### src/rtl/dsp_pwr_pkg.sv
// dsp_pwr_pkg: shared types and helpers for the power-measurement stimulus path.
//   state_e    - toggle_rate_monitor FSM encoding
//   RATE_MAX   - upper clamp for programmed toggle percentages
//   aw_f/tw_f  - result counter widths for a given window and bus width
package dsp_pwr_pkg;

  typedef enum logic [2:0] {
    ST_IDLE    = 3'd0,
    ST_PRIME   = 3'd1,
    ST_MEASURE = 3'd2,
    ST_CHECK   = 3'd3,
    ST_REPORT  = 3'd4
  } state_e;

  localparam logic [6:0] RATE_MAX = 7'd100;

  // Width needed to count active cycles 0..window.
  function automatic int aw_f(input int window);
    return $clog2(window + 1);
  endfunction

  // Width needed to count every bit flipping on every window cycle.
  function automatic int tw_f(input int data_w, input int window);
    return $clog2(data_w * window + 1);
  endfunction

  function automatic logic [6:0] clamp_rate(input logic [6:0] rate);
    return (rate > RATE_MAX) ? RATE_MAX : rate;
  endfunction

endpackage

### src/rtl/popcount_tree.sv
// popcount_tree: combinational population count built as a balanced adder tree.
//   din_i [DATA_W]            - vector to count
//   cnt_o [clog2(DATA_W+1)]   - number of ones in din_i
// Recurses on halves of the input until single bits remain.
module popcount_tree #(
  parameter  int DATA_W = 48,
  localparam int CW     = $clog2(DATA_W + 1)
) (
  input  logic [DATA_W-1:0] din_i,
  output logic [CW-1:0]     cnt_o
);

  if (DATA_W == 1) begin : g_leaf
    assign cnt_o = din_i;
  end else begin : g_split
    localparam int LO  = DATA_W / 2;
    localparam int HI  = DATA_W - LO;
    localparam int LCW = $clog2(LO + 1);
    localparam int HCW = $clog2(HI + 1);

    logic [LCW-1:0] lo_cnt;
    logic [HCW-1:0] hi_cnt;

    popcount_tree #(.DATA_W(LO)) u_lo (
      .din_i (din_i[LO-1:0]),
      .cnt_o (lo_cnt)
    );

    popcount_tree #(.DATA_W(HI)) u_hi (
      .din_i (din_i[DATA_W-1:LO]),
      .cnt_o (hi_cnt)
    );

    assign cnt_o = CW'(lo_cnt) + CW'(hi_cnt);
  end

endmodule

### src/rtl/toggle_rate_monitor.sv
// toggle_rate_monitor: measures switching activity on din over WINDOW cycles and
// checks it against the programmed toggle percentage (within TOL points).
//   clk, rst_n              - clock, async active-low reset
//   start, toggle_rate      - measurement request and expected percentage
//   din                     - monitored bus (clk domain)
//   busy                    - high whenever not IDLE
//   res_valid / res_ready   - result handshake
//   active_cycles           - window cycles where din changed
//   bit_toggles             - total bit flips over the window
//   pass, err_sticky        - result verdict and sticky failure flag
//
// state   | meaning
// IDLE    | wait for start, results hold previous values
// PRIME   | capture first din sample, load window counter
// MEASURE | accumulate activity for WINDOW cycles
// CHECK   | compare measured rate against expected rate
// REPORT  | present result until consumer accepts it
module toggle_rate_monitor
  import dsp_pwr_pkg::*;
#(
  parameter  int DATA_W = 48,
  parameter  int WINDOW = 100,
  parameter  int TOL    = 2,
  localparam int AW     = aw_f(WINDOW),
  localparam int TW     = tw_f(DATA_W, WINDOW)
) (
  input  logic              clk,
  input  logic              rst_n,
  input  logic              start,
  input  logic [6:0]        toggle_rate,
  input  logic [DATA_W-1:0] din,
  output logic              busy,
  output logic              res_valid,
  input  logic              res_ready,
  output logic [AW-1:0]     active_cycles,
  output logic [TW-1:0]     bit_toggles,
  output logic              pass,
  output logic              err_sticky
);

  localparam int          PCW      = $clog2(DATA_W + 1);
  localparam int          MW       = AW + 7;
  localparam int unsigned TOL_SPAN = TOL * WINDOW;

  state_e            state_q;
  logic [DATA_W-1:0] din_prev_q;
  logic [6:0]        exp_q;
  logic [AW-1:0]     win_cnt_q;
  logic              busy_q;
  logic              res_valid_q;
  logic [AW-1:0]     active_q;
  logic [TW-1:0]     bits_q;
  logic              pass_q;
  logic              err_q;

  logic [DATA_W-1:0] diff_d;
  logic [PCW-1:0]    pc_d;
  logic [MW-1:0]     meas_d;
  logic [MW-1:0]     expd_d;
  logic [MW-1:0]     dev_d;
  logic              pass_d;

  assign diff_d = din ^ din_prev_q;

  popcount_tree #(.DATA_W(DATA_W)) u_popcount (
    .din_i (diff_d),
    .cnt_o (pc_d)
  );

  // Both sides are scaled to "percent x WINDOW" so no division is needed.
  assign meas_d = MW'(active_q) * MW'(100);
  assign expd_d = MW'(exp_q) * MW'(WINDOW);
  assign dev_d  = (meas_d >= expd_d) ? (meas_d - expd_d) : (expd_d - meas_d);
  assign pass_d = (32'(dev_d) <= TOL_SPAN);

  always_ff @(posedge clk or negedge rst_n) begin
    if (!rst_n) begin
      state_q     <= ST_IDLE;
      din_prev_q  <= '0;
      exp_q       <= '0;
      win_cnt_q   <= '0;
      busy_q      <= 1'b0;
      res_valid_q <= 1'b0;
      active_q    <= '0;
      bits_q      <= '0;
      pass_q      <= 1'b0;
      err_q       <= 1'b0;
    end else begin
      case (state_q)
        ST_IDLE: begin
          if (start) begin
            exp_q    <= clamp_rate(toggle_rate);
            active_q <= '0;
            bits_q   <= '0;
            busy_q   <= 1'b1;
            state_q  <= ST_PRIME;
          end
        end
        ST_PRIME: begin
          din_prev_q <= din;
          win_cnt_q  <= AW'(WINDOW - 1);
          state_q    <= ST_MEASURE;
        end
        ST_MEASURE: begin
          if (diff_d != '0) active_q <= active_q + AW'(1);
          bits_q     <= bits_q + TW'(pc_d);
          din_prev_q <= din;
          // Down-counter terminal count marks the last window sample.
          if (win_cnt_q == '0) state_q <= ST_CHECK;
          else                 win_cnt_q <= win_cnt_q - AW'(1);
        end
        ST_CHECK: begin
          pass_q      <= pass_d;
          if (!pass_d) err_q <= 1'b1;
          res_valid_q <= 1'b1;
          state_q     <= ST_REPORT;
        end
        ST_REPORT: begin
          if (res_ready) begin
            res_valid_q <= 1'b0;
            busy_q      <= 1'b0;
            state_q     <= ST_IDLE;
          end
        end
        default: begin
          state_q     <= ST_IDLE;
          busy_q      <= 1'b0;
          res_valid_q <= 1'b0;
        end
      endcase
    end
  end

  assign busy          = busy_q;
  assign res_valid     = res_valid_q;
  assign active_cycles = active_q;
  assign bit_toggles   = bits_q;
  assign pass          = pass_q;
  assign err_sticky    = err_q;

endmodule
### config.mk
export PLATFORM = ihp-sg13g2
export DESIGN_NAME = toggle_rate_monitor
export DESIGN_NICKNAME = d
export VERILOG_FILES = /design/src/rtl/dsp_pwr_pkg.sv /design/src/rtl/popcount_tree.sv /design/src/rtl/toggle_rate_monitor.sv
export SDC_FILE = /design/constraint.sdc
export NUM_CORES = 1
export LEC_CHECK = 0
export BUFFER_PORTS_ARGS = -buffer_cell sg13g2_buf_4
export CAP_MARGIN = 20
export CORE_ASPECT_RATIO = 1.25
export CORE_MARGIN = 35
export CORE_UTILIZATION = 25
export CTS_BUF_LIST = sg13g2_buf_8
export DETAILED_ROUTE_END_ITERATION = 16
export GPL_TIMING_DRIVEN = 0
export SYNTH_ARGS = -nofsm -noshare
export SYNTH_HDL_FRONTEND = slang
export SYNTH_SLANG_ARGS = --single-unit
export TNS_END_PERCENT = 50
### constraint.sdc
create_clock -name clk -period 3.3 [get_ports clk]
set_input_delay 0.495 -clock clk [delete_from_list [all_inputs] [get_ports clk]]
set_output_delay 0.495 -clock clk [all_outputs]
set_load 0.02 [all_outputs]
==> results of run 1 <==
==> cell families (layout without fill, tap and decap cells) <==
kind of cell           after synthesis  in the layout
flip-flops                          89             89
AO/OA/AOI/OAI                      258            258
buffers and inverters              108            414
XOR/XNOR                           189            189
multiplexers                        72             72
AND/OR/NAND/NOR                    443            443
==> placed cells by master (no fill, tap or decap), types with 7 or more instances in the layout <==
master / synthesis / routed
sg13g2_mux2_1: 72 / 72
sg13g2_nand3_1: 39 / 39
sg13g2_o21ai_1: 120 / 120
sg13g2_and2_1: 29 / 29
sg13g2_nand2b_1: 35 / 35
sg13g2_xor2_1: 51 / 51
sg13g2_nor2b_1: 17 / 17
sg13g2_inv_1: 41 / 47
sg13g2_nor4_1: 13 / 10
sg13g2_nand2_1: 111 / 103
sg13g2_buf_2: 6 / 35
sg13g2_a22oi_1: 24 / 24
sg13g2_buf_8: 0 / 25
sg13g2_a221oi_1: 12 / 12
sg13g2_buf_1: 61 / 221
sg13g2_nand3b_1: 15 / 15
sg13g2_nor3_1: 38 / 35
sg13g2_buf_4: 0 / 82
sg13g2_nor2_1: 84 / 81
sg13g2_dfrbpq_1: 89 / 88
sg13g2_nand2_2: 0 / 8
sg13g2_nand4_1: 22 / 22
sg13g2_a21o_1: 26 / 26
sg13g2_a21oi_1: 72 / 62
sg13g2_or3_1: 7 / 7
sg13g2_and3_1: 8 / 8
sg13g2_xnor2_1: 138 / 138
sg13g2_or2_1: 12 / 12
sg13g2_a21oi_2: 3 / 13
==> critical path, delay by kind of cell <==
kind,cells,cell delay (ps)
xor gates and xnor gates,6,900
AOI/OAI and AO/OA,6,780
buffers and inverters,12,1010
and+or+nand+nor,7,600
==> state kept, by name, indices dropped and copies added, names as in the netlist <==
signal and flops:
active_cycles 7, din_prev_q 48, err_sticky 1, res_valid 1
exp_q 7, win_cnt_q 7, busy 1, pass 1
state_q 3, bit_toggles 13
==> per-layer routing <==
metal   part of all wire  track usage  up-vias
Metal2              0.55        0.129     4252
Metal3              0.39       0.0704      358
Metal1                 -            -     4673
Metal5           0.00025            0        -
Metal4             0.057      0.00194        2
==> how the worst min path moves through the flow <==
stage | cells after the start | slack (ps) | from | to
after global routing | 1 | 310 | win_cnt_q[4] | win_cnt_q[4]
after detailed placement | 1 | 290 | err_sticky | err_sticky
after CTS | 1 | 300 | err_sticky | err_sticky
after global placement | 2 | 280 | pass | pass
after floorplan | 1 | 270 | win_cnt_q[4] | win_cnt_q[4]
final | 1 | 300 | win_cnt_q[4] | win_cnt_q[4]
==> timing repair <==
| item | CTS | global route |
|---|---|---|
| hold buffers | 0 | 0 |
| setup buffers | 128 | 33 |
| endpoints found under the setup margin | 13 | 13 |
| pin swaps | 80 | 47 |
| gates resized for setup | 36 | 31 |
==> layout make-up <==
type                       count  area, sq um  share of cell area
multi-input combinational    962        10700               0.558
sequential                    89         4360               0.228
timing repair buffer         284         2940               0.154
buffer                        65          495              0.0259
clock buffer                  17          401              0.0209
inverter                      41          225              0.0118
clock inverter                 7         38.1             0.00199
==> metrics by stage <==
stage,utilization,setup WS (ps),std cells
after floorplan,-,-159,1159
after global placement,0.273,-784,1241
after detailed placement,0.279,-920,1289
after CTS,0.305,-130,1438
after global routing,0.311,-563,1465
final,0.311,-398,1465
==> reports/results.env, run 1 <==
WORST-PATH-MAX-FANOUT=4
FINAL_WEIGHTED_CONGESTION_IN_ROUTABILITY_DRIVEN_PLACEMENT=0.503
GRT_FIRST_PASS_WIRELENGTH_MM=59.0
POST_DP_CELL_AREA_SQ_UM=17200
POST-ROUTE-CELL-AREA_SQ_UM=19100
SETUP_TOTAL_NEGATIVE_SLACK_PS=-3030
DRIVE_GT1_FRAC=0.124
GRT_ANTENNA_BEFORE_REPAIR=0
CRITICAL_PATH.REG2REG.STARTPOINT='din_prev_q[28]'
FP.DIEAREA_SQ_UM=103000
SYNTH_SEQUENTIAL_AREA_RATIO=0.279
CTS-BUFFERS-INSERTED=17
COMMONEST_CELLS_POST_SYNTH='sg13g2_xnor2_1, sg13g2_o21ai_1, sg13g2_nand2_1'
DOMINANT_COMBINATIONAL_CELL_FAMILY_BY_AREA_AFTER_SYNTHESIS='simple AND/OR/NAND/NOR gates'
CLOCK_TREE_BUF_DEPTH=2
SYNTH-MAIN-FF-CELL='sg13g2_dfrbpq_1'
SETUP_VIOLATIONS=10
YS_TOP_CELLS_BY_AREA='sg13g2_dfrbpq_1, sg13g2_xnor2_1, sg13g2_mux2_1'
GRT.TOTAL_USAGE=0.0489
FIRST_GLOBAL_VIAS=8769
STATUS='complete, but fails checks'
TAPCELL.INSERTED=0
DRV_FANOUT=1
CLOCK_LATENCY_PS=240
SYNTH_AREA_SQ_UM=15600
WORST_PIN_SLEW_PS=858
SYNTHMUXAREASHARE=0.0837
R2R_SETUP_SLACK_PS=-310
PORT_BUFFERS=82
IOPINCOUNT=83
FMAX_MHz=270
GLOBALROUTEOVERFLOWTOTAL=0
ROUTE.FINAL.WIRE_LENGTH_MM=39.3
NUMCLOCKSINKS=89
WORST_R2R_ENDPOINT='bit_toggles[2]'
CP-ENDPOINT='bit_toggles[2]'
CRITPATHLAUNCH='din[28]'
SYNTHDISTINCTLIBCELLS=32
DIE_W_UM=294
SYNTH-SEQ-CELLS=89
PLACEMENTROWS=73
DRT_FIRST_ITER_VIOLATIONS=558
FP.DIEH_UM=349
TIMING.SLEW.HEADROOM=0.658
SYNTH_WARNINGS=1
CORE_SQ_UM=61600
WORSTPATHARRIVAL_PS=3820
PATH_COMMON_CELL='sg13g2_buf_1'
CP_DATA_REQUIRED_TIME_PS=3430
CLK_TRANSITION_REPORTED_PATHS_PS=30
YOSYSMOSTFREQUENTCELL='sg13g2_xnor2_1'
WORST-SETUP-PATH-TYPE='input port to register'
HOLD_VIOLATION_COUNT_IN_THE_FINAL_REPORT=0
TIMING.CRITICAL_PATH.TO_TYPE='register'
POST_SYNTH.CELL_AREA_AVG_SQ_UM=13.5
NUMBER_OF_NETS_IN_THE_SYNTHESIZED_NETLIST=1218
DETAIL-ROUTE-ANTENNA-NETS=0
FINAL.FILL_COUNT=4177
INSERTEDDIODECOUNT=0
COMPLEX_GATE_FRACTION_OF_THE_SYNTHESIZED_AREA=0.164
PERIOD_MINUS_SLACK_PS=3700
SYNTH_TOP_AREA_SHARE=0.279
VIOLATIONS_IN_THE_FINAL_REPORTS='max-fanout violations, negative setup slack'
DETAILEDPLACEMENTHPWL_MM=30.6
WORST_HOLD_PATH_TYPE='register to register'
INITIAL_CORE_UTIL=0.253
ROUTED_WIRE_LENGTH_ON_METAL4_MM=2.22
FINALNETCOUNT=1519
TIMING.REG2REG.WORST_PATH_DEPTH=30
FIN_HOLD_WS_PS=299
FINAL_CRITICAL_PATH_SETUP_SLACK_PS=-398
SETUP.WORST_PATH.START_CLASS='input port'
GRT_MAX_DEGREE=17
WL_METAL3_MM=15.4
SKEW_FINAL_PS=13.9
HTREEDEPTH=4
DRT-PASS1-ITER-COUNT=5
CPPEAKSTAGEDELAY_PS=270
FINAL-MAX-SLEW-VIOLATION-COUNT=0
ROUTED_WIRE_LENGTH_PER_INSTANCE_UM=26.8
TIMING.CRITICAL_PATH.SLOWEST_STAGE_CELL='sg13g2_a221oi_1'
SYNTH-XOR-AREA-SHARE=0.176
DRC_VIOLATIONS_LEFT=0
CLOCK_TREE_FROM_TRITONCTS='done'
FINALCRITPERIODSHARE=1.12
MAX_CAP_VIOLATIONS=0
RSZ0062_AT_GRT='true'
NUM_VIAS=9285
SYNTH_TOP_AREA_CELL='sg13g2_dfrbpq_1'
TOTAL_ROUTED_WIRE_LENGTH_ON_THE_METAL2_LAYER_MM=21.7
VIA_PER_INST=6.34
POST_SYNTH_AND_OR_NAND_NOR_AREA_FRACTION=0.251
ROOT_BUFFER='sg13g2_buf_8'
SYNTHESIS_TO_FINISH_AREA_GROWTH_PCT=22.6
SYNTHCELLS=1159
Power of run 1 is not shown: default switching activity piles up to over one toggle a cycle in this logic, so the estimate is an artifact.
==> run 2: changes to the inputs <==
--- a/config.mk
+++ b/config.mk
@@ -5,13 +5,13 @@
 export SDC_FILE = /design/constraint.sdc
 export NUM_CORES = 1
 export LEC_CHECK = 0
-export BUFFER_PORTS_ARGS = -buffer_cell sg13g2_buf_4
 export CAP_MARGIN = 20
 export CORE_ASPECT_RATIO = 1.25
 export CORE_MARGIN = 35
-export CORE_UTILIZATION = 25
+export CORE_UTILIZATION = 41
 export CTS_BUF_LIST = sg13g2_buf_8
 export DETAILED_ROUTE_END_ITERATION = 16
+export DONT_BUFFER_PORTS = 1
 export GPL_TIMING_DRIVEN = 0
 export SYNTH_ARGS = -nofsm -noshare
 export SYNTH_HDL_FRONTEND = slang
==> run 2 against run 1 <==
- the run still ends with max-fanout violations, negative setup slack unresolved
- via count down 9.0%
- fmax up 5.6%
- non-clock buffer count down 165
- highest routed layer is now Metal4
==> reports/results.env, run 2 (same netlist as run 1, synthesis figures left out) <==
ROUTE.FINAL.WIRE_LENGTH_MM=34.2  # was 39.3 mm
PLACE.DETAILED.INSTANCES=1191  # was 1289
FINAL_CRITICAL_PATH_SETUP_SLACK_PS=-203  # was -398 ps
CORE_SQ_UM=36900  # was 61600 sq um
WORST-PATH-MAX-FANOUT=7  # was 4
HOLD_BUFFERS=0  # unchanged
SETUP_TOTAL_NEGATIVE_SLACK_PS=-1470  # was -3030 ps
CLOCK_TREE_BUF_DEPTH=2  # unchanged
GRT_FIRST_PASS_WIRELENGTH_MM=52.0  # was 59.0 mm
FIRST_GLOBAL_VIAS=7927  # was 8769
FMAX_MHz=285  # was 270 MHz
CPPEAKSTAGEDELAY_PS=240  # was 270 ps
GLOBALROUTEOVERFLOWTOTAL=0  # unchanged
GRT_ANTENNA_BEFORE_REPAIR=0  # unchanged
CLK_TRANSITION_REPORTED_PATHS_PS=30  # about the same
FINAL.FILL_COUNT=2253  # was 4177
TAPCELL.INSERTED=0  # unchanged
DETAILEDPLACEMENTHPWL_MM=27.0  # was 30.6 mm
IOPINCOUNT=83  # unchanged
VIA_PER_INST=6.50  # was 6.34
POST_DP_CELL_AREA_SQ_UM=15900  # was 17200 sq um
WORST_PIN_SLEW_PS=830  # was 858 ps
GRT_MAX_DEGREE=90  # was 17
HOLD_VIOLATION_COUNT_IN_THE_FINAL_REPORT=0  # unchanged
WORST_HOLD_PATH_TYPE='register to register'  # unchanged
GRT.TOTAL_USAGE=0.0634  # was 0.0489
INITIAL_CORE_UTIL=0.423  # was 0.253
PATH_BUF_INV=7  # was 12
WORSTPATHARRIVAL_PS=3610  # was 3820 ps
CLOCK_TREE_FROM_TRITONCTS='done'  # unchanged
FINALNETCOUNT=1354  # was 1519
FIN_HOLD_WS_PS=302  # was 299 ps
DRIVE_GT1_FRAC=0.0585  # was 0.124
MOST_COMMON_CELL_AFTER_LAYOUT_FILL_AND_TAPS_ASIDE='sg13g2_buf_1'  # unchanged
ROOT_BUFFER='sg13g2_buf_8'  # unchanged
TOP_REGISTER='din_prev_q'  # unchanged
FP.DIEAREA_SQ_UM=70500  # was 103000 sq um
SETUP.WORST_PATH.START_CLASS='input port'  # unchanged
NUM_VIAS=8448  # was 9285
MAX_CAP_VIOLATIONS=0  # unchanged
FINAL-SEQ-AREA_SQ_UM=4370  # was 4360 sq um
TIMING.SLEW.HEADROOM=0.669  # was 0.658
FINALCRITPERIODSHARE=1.06  # was 1.12
DRT-PASS1-ITER-COUNT=5  # unchanged
MOSTFREQUENTLAYOUTCELLS='sg13g2_buf_1, sg13g2_xnor2_1, sg13g2_o21ai_1'  # unchanged
MULTIINPUTGATEAREA_SQ_UM=10600  # was 10700 sq um
DRT_FIRST_ITER_VIOLATIONS=438  # was 558
PORT_BUFFERS=0  # was 82
RSZ0062_AT_GRT='true'  # unchanged
PLACEMENTROWS=56  # was 73
SKEW_FINAL_PS=5.38  # was 13.9 ps
CTS-BUFFERS-INSERTED=17  # unchanged
WORST-SETUP-PATH-TYPE='input port to register'  # unchanged
SETUP_VIOLATIONS=10  # unchanged
FINISH.CELL_COUNT_WITHOUT_FILLERS=1300  # was 1465
NUMCLOCKSINKS=89  # unchanged
PERIOD_MINUS_SLACK_PS=3500  # was 3700 ps
DETAIL-ROUTE-ANTENNA-NETS=0  # unchanged
POST-ROUTE-CELL-AREA_SQ_UM=17100  # was 19100 sq um
CLOCK_LATENCY_PS=240  # about the same
FP.DIEH_UM=288  # was 349 um
DRV_FANOUT=1  # unchanged
ROUTED_WIRE_LENGTH_PER_INSTANCE_UM=26.3  # was 26.8 um
INSERTEDDIODECOUNT=0  # unchanged
DRC_VIOLATIONS_LEFT=0  # unchanged
LARGEST_REGISTER_FF_COUNT=48  # unchanged
HTREEDEPTH=4  # unchanged
VIOLATIONS_IN_THE_FINAL_REPORTS='max-fanout violations, negative setup slack'  # unchanged
CP_DATA_REQUIRED_TIME_PS=3410  # was 3430 ps
STATUS='complete, but fails checks'  # unchanged
SYNTHESIS_TO_FINISH_AREA_GROWTH_PCT=9.34  # was 22.6%
DIE_W_UM=245  # was 294 um
PATH_COMMON_CELL='sg13g2_buf_2'  # was sg13g2_buf_1
FINAL-MAX-SLEW-VIOLATION-COUNT=0  # unchanged
TIMING.CRITICAL_PATH.TO_TYPE='register'  # unchanged
TIMING.CRITICAL_PATH.SLOWEST_STAGE_CELL='sg13g2_a221oi_1'  # unchanged
FINAL_WEIGHTED_CONGESTION_IN_ROUTABILITY_DRIVEN_PLACEMENT=0.526  # was 0.503
CP_TOP_FAMILY='compound AO/OA/AOI/OAI gates'  # was buffers and inverters
run 2: changes by cell type in the layout (fill, tap and decap cells not counted), moves of 3 or more:
cell,delta
sg13g2_buf_4,-77
sg13g2_buf_1,-73
sg13g2_buf_8,-7
sg13g2_buf_2,-5
sg13g2_nand2_1,+5
sg13g2_nand2_2,-5
sg13g2_a21oi_1,+4
sg13g2_a21oi_2,-4
sg13g2_buf_16,-3
run 2: per-layer routing:
layer / vias to the layer above / GRT usage / wire length (um)
Metal4: 0 / 0.00132 / 1660
Metal3: 254 / 0.101 / 14700
Metal1: 4339 / - / -
Metal2: 3855 / 0.156 / 17900
Metal5: - / 0 / 0
run 2: through the flow:
step	utilization	setup WS (ps)
floorplan	-	-159
global placement	0.424	-624
detailed placement	0.430	-750
CTS	0.459	-68.6
global route	0.463	-409
finish	0.463	-203
run 2: final cells by class:
| type | count | area share |
|---|---|---|
| Clock buffer | 17 | 0.0235 |
| Sequential cell | 89 | 0.256 |
| Timing Repair Buffer | 117 | 0.0543 |
| Buffer | 67 | 0.0302 |
| Clock inverter | 7 | 0.00223 |
| Multi-Input combinational cell | 962 | 0.621 |
| Inverter | 41 | 0.0131 |
run 2: path summary, 6_finish.rpt:
| check | slack (ps) | startpoint | to | cells after the start |
|---|---|---|---|---|
| min reg2reg | 300 | win_cnt_q[4] | win_cnt_q[4] | 1 |
| max reg2reg | -150 | din_prev_q[30] | bit_toggles[10] | 25 |
| min in group asynchronous | 370 | rst_n | din_prev_q[32] | 0 |
| max in group asynchronous | 2860 | rst_n | exp_q[6] | 0 |
| min | 300 | win_cnt_q[4] | win_cnt_q[4] | 1 |
| max | -200 | din[30] | bit_toggles[10] | 25 |
run 2: worst register-to-register path: stages, from the launching register on:
cell and delay (ps):
sg13g2_dfrbpq_2 190, sg13g2_xor2_1 180, sg13g2_xnor2_1 140, sg13g2_buf_2 110, sg13g2_mux2_1 150, sg13g2_a221oi_1 160
sg13g2_buf_2 160, sg13g2_nand3b_1 100, sg13g2_nand4_1 130, sg13g2_a221oi_1 240, sg13g2_nor2_1 100, sg13g2_o21ai_1 100
sg13g2_buf_2 130, sg13g2_a21oi_2 70, sg13g2_o21ai_1 160, sg13g2_xnor2_1 150, sg13g2_buf_1 110, sg13g2_xnor2_1 90
sg13g2_buf_2 120, sg13g2_o21ai_1 120, sg13g2_and3_1 120, sg13g2_o21ai_1 80, sg13g2_buf_2 110, sg13g2_buf_1 80
sg13g2_nand4_1 110, sg13g2_a22oi_1 100
run 2: what timing repair did:
action | in CTS | in global routing
pin swaps | 44 | 25
setup buffers | 67 | 18
gates resized for setup | 27 | 5
setup endpoints to repair | 11 | 13
Power of run 2 is left out for the same reason.
==> run 3: changes to the inputs <==
--- a/config.mk
+++ b/config.mk
@@ -5,14 +5,17 @@
 export SDC_FILE = /design/constraint.sdc
 export NUM_CORES = 1
 export LEC_CHECK = 0
+export ABC_AREA = 1
 export CAP_MARGIN = 20
 export CORE_ASPECT_RATIO = 1.25
 export CORE_MARGIN = 35
 export CORE_UTILIZATION = 41
 export CTS_BUF_LIST = sg13g2_buf_8
+export CTS_CLUSTER_SIZE = 4
 export DETAILED_ROUTE_END_ITERATION = 16
 export DONT_BUFFER_PORTS = 1
 export GPL_TIMING_DRIVEN = 0
+export REMOVE_ABC_BUFFERS = 1
 export SYNTH_ARGS = -nofsm -noshare
 export SYNTH_HDL_FRONTEND = slang
 export SYNTH_SLANG_ARGS = --single-unit
==> run 3 against run 2 <==
- area after synthesis decreased by 13%
- highest routed layer unchanged
- largest cell class unchanged
- the flow still finishes with violations (max-fanout violations, negative setup slack)
- setup slack improved by 77 ps
- non-clock buffer count decreased by 83
- register-to-register slack improved by 80 ps
==> reports/results.env, run 3 <==
POSTLAYOUTCOREUTIL=0.456  # was 0.463
DRV_FANOUT=1  # unchanged
HTREEDEPTH=4  # unchanged
TOP_USAGE_LAYER='Metal2'  # unchanged
YOSYSMOSTFREQUENTCELL='sg13g2_nand2_1'  # was sg13g2_xnor2_1
DRC_VIOLATIONS_LEFT=0  # unchanged
POST_DP_CELL_AREA_SQ_UM=13500  # was 15900 sq um
DETAILEDPLACEMENTHPWL_MM=21.8  # was 27.0 mm
GRT.TOTAL_USAGE=0.0558  # was 0.0634
TOTAL_ROUTED_WIRE_LENGTH_ON_THE_METAL2_LAYER_MM=14.9  # was 17.9 mm
MOSTFREQUENTLAYOUTCELLS='sg13g2_inv_1, sg13g2_nand2_1, sg13g2_xnor2_1'  # was sg13g2_buf_1, sg13g2_xnor2_1, sg13g2_o21ai_1
GLOBALROUTEOVERFLOWTOTAL=0  # unchanged
SYNTH-SEQ-CELLS=89  # unchanged
DIE_W_UM=233  # was 245 um
GRT_MAX_DEGREE=90  # unchanged
NUMCLOCKSINKS=89  # unchanged
PERIOD_MINUS_SLACK_PS=3430  # was 3500 ps
INSERTEDDIODECOUNT=0  # unchanged
CRITPATHLAUNCH='din[6]'  # was din[30]
METAL2_USAGE=0.142  # was 0.156
WORST-SETUP-PATH-TYPE='input port to register'  # unchanged
CORE_SQ_UM=32600  # was 36900 sq um
ROUTE.FINAL.WIRE_LENGTH_MM=27.2  # was 34.2 mm
SETUP_VIOLATIONS=7  # was 10
GRT_ANTENNA_BEFORE_REPAIR=0  # unchanged
HOLD_BUFFERS=0  # unchanged
PLACEMENTROWS=53  # was 56
WORST_PIN_SLEW_PS=437  # was 830 ps
TIMING.CRITICAL_PATH.TO_TYPE='register'  # unchanged
CLOCK_LATENCY_PS=240  # about the same
WL_METAL3_MM=11.6  # was 14.7 mm
DRT-PASS1-ITER-COUNT=5  # unchanged
HOLD_VIOLATION_COUNT_IN_THE_FINAL_REPORT=0  # unchanged
CTS-BUFFERS-INSERTED=17  # unchanged
YS_TOP_CELLS_BY_AREA='sg13g2_dfrbpq_1, sg13g2_xnor2_1, sg13g2_nand2_1'  # was sg13g2_dfrbpq_1, sg13g2_xnor2_1, sg13g2_mux2_1
TIMING.CRITICAL_PATH.SLOWEST_STAGE_CELL='sg13g2_xor2_1'  # was sg13g2_a221oi_1
ROUTED_WIRE_LENGTH_PER_INSTANCE_UM=23.9  # was 26.3 um
NUM_VIAS=6654  # was 8448
STATUS='complete, but fails checks'  # unchanged
DETAIL-ROUTE-ANTENNA-NETS=0  # unchanged
FINAL_WEIGHTED_CONGESTION_IN_ROUTABILITY_DRIVEN_PLACEMENT=0.510  # was 0.526
INITIAL_CORE_UTIL=0.417  # was 0.423
VIOLATIONS_IN_THE_FINAL_REPORTS='max-fanout violations, negative setup slack'  # unchanged
GRT_FIRST_PASS_WIRELENGTH_MM=41.0  # was 52.0 mm
CRITICAL_PATH.REG2REG.STARTPOINT='bit_toggles[0]'  # was din_prev_q[30]
IOPINCOUNT=83  # unchanged
POST-ROUTE-CELL-AREA_SQ_UM=14900  # was 17100 sq um
SYNTHDISTINCTLIBCELLS=36  # was 32
FP.DIEH_UM=274  # was 288 um
PLACE_WORST_SETUP_SLACK_PS=-383  # was -750 ps
TAPCELL.INSERTED=0  # unchanged
GRTUSAGEMETAL3=0.0868  # was 0.101
FMAX_MHz=292  # was 285 MHz
SYNTH-MAIN-FF-CELL='sg13g2_dfrbpq_1'  # unchanged
SKEW_FINAL_PS=5.95  # was 5.38 ps
WORSTPATHARRIVAL_PS=3530  # was 3610 ps
TIMING.HOLD.WORST.START='win_cnt_q[4]'  # unchanged
DRT_FIRST_ITER_VIOLATIONS=317  # was 438
TOP_REGISTER='din_prev_q'  # unchanged
CLOCK_TREE_FROM_TRITONCTS='done'  # unchanged
SYNTH_TOP_AREA_SHARE=0.321  # was 0.279
TIMING.SLEW.HEADROOM=0.826  # was 0.669
FP.DIEAREA_SQ_UM=63700  # was 70500 sq um
COMMONEST_CELLS_POST_SYNTH='sg13g2_nand2_1, sg13g2_inv_1, sg13g2_xnor2_1'  # was sg13g2_xnor2_1, sg13g2_o21ai_1, sg13g2_nand2_1
DRIVE_GT1_FRAC=0.141  # was 0.0585
RSZ0062_AT_GRT='true'  # unchanged
GRT.METAL4_USAGE=0.0000680  # was 0.00132
CP_DATA_REQUIRED_TIME_PS=3400  # was 3410 ps
ROOT_BUFFER='sg13g2_buf_8'  # unchanged
PORT_BUFFERS=0  # unchanged
CLK_TRANSITION_REPORTED_PATHS_PS=30  # about the same
SYNTHCELLS=1035  # was 1159
SYNTH_AREA_SQ_UM=13600  # was 15600 sq um
CLOCK_TREE_BUF_DEPTH=2  # unchanged
SYNTHESIS_TO_FINISH_AREA_GROWTH_PCT=9.33  # was 9.34%
FINALCRITPERIODSHARE=1.04  # was 1.06
FINAL-SEQ-AREA_SQ_UM=4380  # was 4370 sq um
MULTIINPUTGATEAREA_SQ_UM=8460  # was 10600 sq um
FINAL-MAX-SLEW-VIOLATION-COUNT=0  # unchanged
SYNTH_TOP_AREA_CELL='sg13g2_dfrbpq_1'  # unchanged
POST_SYNTH.CELL_AREA_AVG_SQ_UM=13.1  # was 13.5 sq um
FINALNETCOUNT=1192  # was 1354
WORST_HOLD_PATH_TYPE='register to register'  # unchanged
LARGEST_REGISTER_FF_COUNT=48  # unchanged
FINAL.FILL_COUNT=2023  # was 2253
CPPEAKSTAGEDELAY_PS=160  # was 240 ps
PATH_COMMON_CELL='sg13g2_buf_1'  # was sg13g2_buf_2
ROUTED_WIRE_LENGTH_ON_METAL4_UM=741  # was 1.66 mm
SETUP.WORST_PATH.START_CLASS='input port'  # unchanged
FIRST_GLOBAL_VIAS=6405  # was 7927
SYNTH_WARNINGS=1  # unchanged
VIA_PER_INST=5.85  # was 6.50
WORST-PATH-MAX-FANOUT=3  # was 7
SYNTH_SEQUENTIAL_AREA_RATIO=0.321  # was 0.279
FINAL_CRITICAL_PATH_SETUP_SLACK_PS=-126  # was -203 ps
MAX_CAP_VIOLATIONS=0  # unchanged
## run 3: cell types whose count changed after synthesis, moves of 22 or more
cell	previous run	this run
sg13g2_inv_1	41	128
sg13g2_and2_1	29	6
sg13g2_nand3_1	39	66
sg13g2_nand2_2	0	46
sg13g2_nand2_1	111	147
sg13g2_mux2_1	72	44
sg13g2_nor3_1	38	16
sg13g2_buf_1	61	17
sg13g2_o21ai_1	120	54
## run 3: area by class of cell
type,count,share of cell area
clock buffer,17,0.0270
clock inverter,7,0.00256
sequential,89,0.295
inverter,135,0.0518
multi-input combinational,789,0.569
timing repair buffer,101,0.0548
## run 3: final timing paths
check,to,slack [ps],depth (start not counted)
setup reg to reg,bit_toggles[4],-70,36
min in group asynchronous,din_prev_q[33],370,0
max in group asynchronous,exp_q[5],2880,0
hold reg to reg,win_cnt_q[4],290,1
setup / recovery,bit_toggles[4],-130,36
hold / removal,win_cnt_q[4],290,1
## run 3: layer usage
| metal | vias to the layer above | part of all wire |
|---|---|---|
| Metal4 | 0 | 0.027 |
| Metal3 | 121 | 0.42 |
| Metal1 | 3585 | - |
| Metal2 | 2948 | 0.55 |
| Metal5 | - | 0 |
## run 3: worst max-delay path, delay by kind of cell
family,cells,cell delay (ps)
compound gates,3,220
xor+xnor,8,980
buf+inv,14,1080
simple gates,11,780
## run 3: timing repair
action                                  CTS  global route
endpoints found under the setup margin    9            12
pin swaps                                25            66
setup buffers                            44            40
gates resized for setup                  18            54
endpoints found under the hold margin     0             0
## run 3: metrics by stage
step	std cells	hold WS, ps	TNS, ps
after detailed placement	1033	278	-2680
after CTS	1101	287	0
after global routing	1138	307	-2880
after global placement	1013	272	-2190
final	1138	286	-556
after floorplan	1013	260	-0.820
## run 3: kinds of logic (layout without fill, tap and decap cells)
logic type / after synthesis / after routing / synth area share
flops: 89 / 89 / 0.321
compound gates: 128 / 128 / 0.0914
mux: 47 / 47 / 0.0631
simple gates: 455 / 455 / 0.286
buf+inv: 157 / 260 / 0.0693
xor+xnor: 159 / 159 / 0.170
Power of run 3 is left out for the same reason.
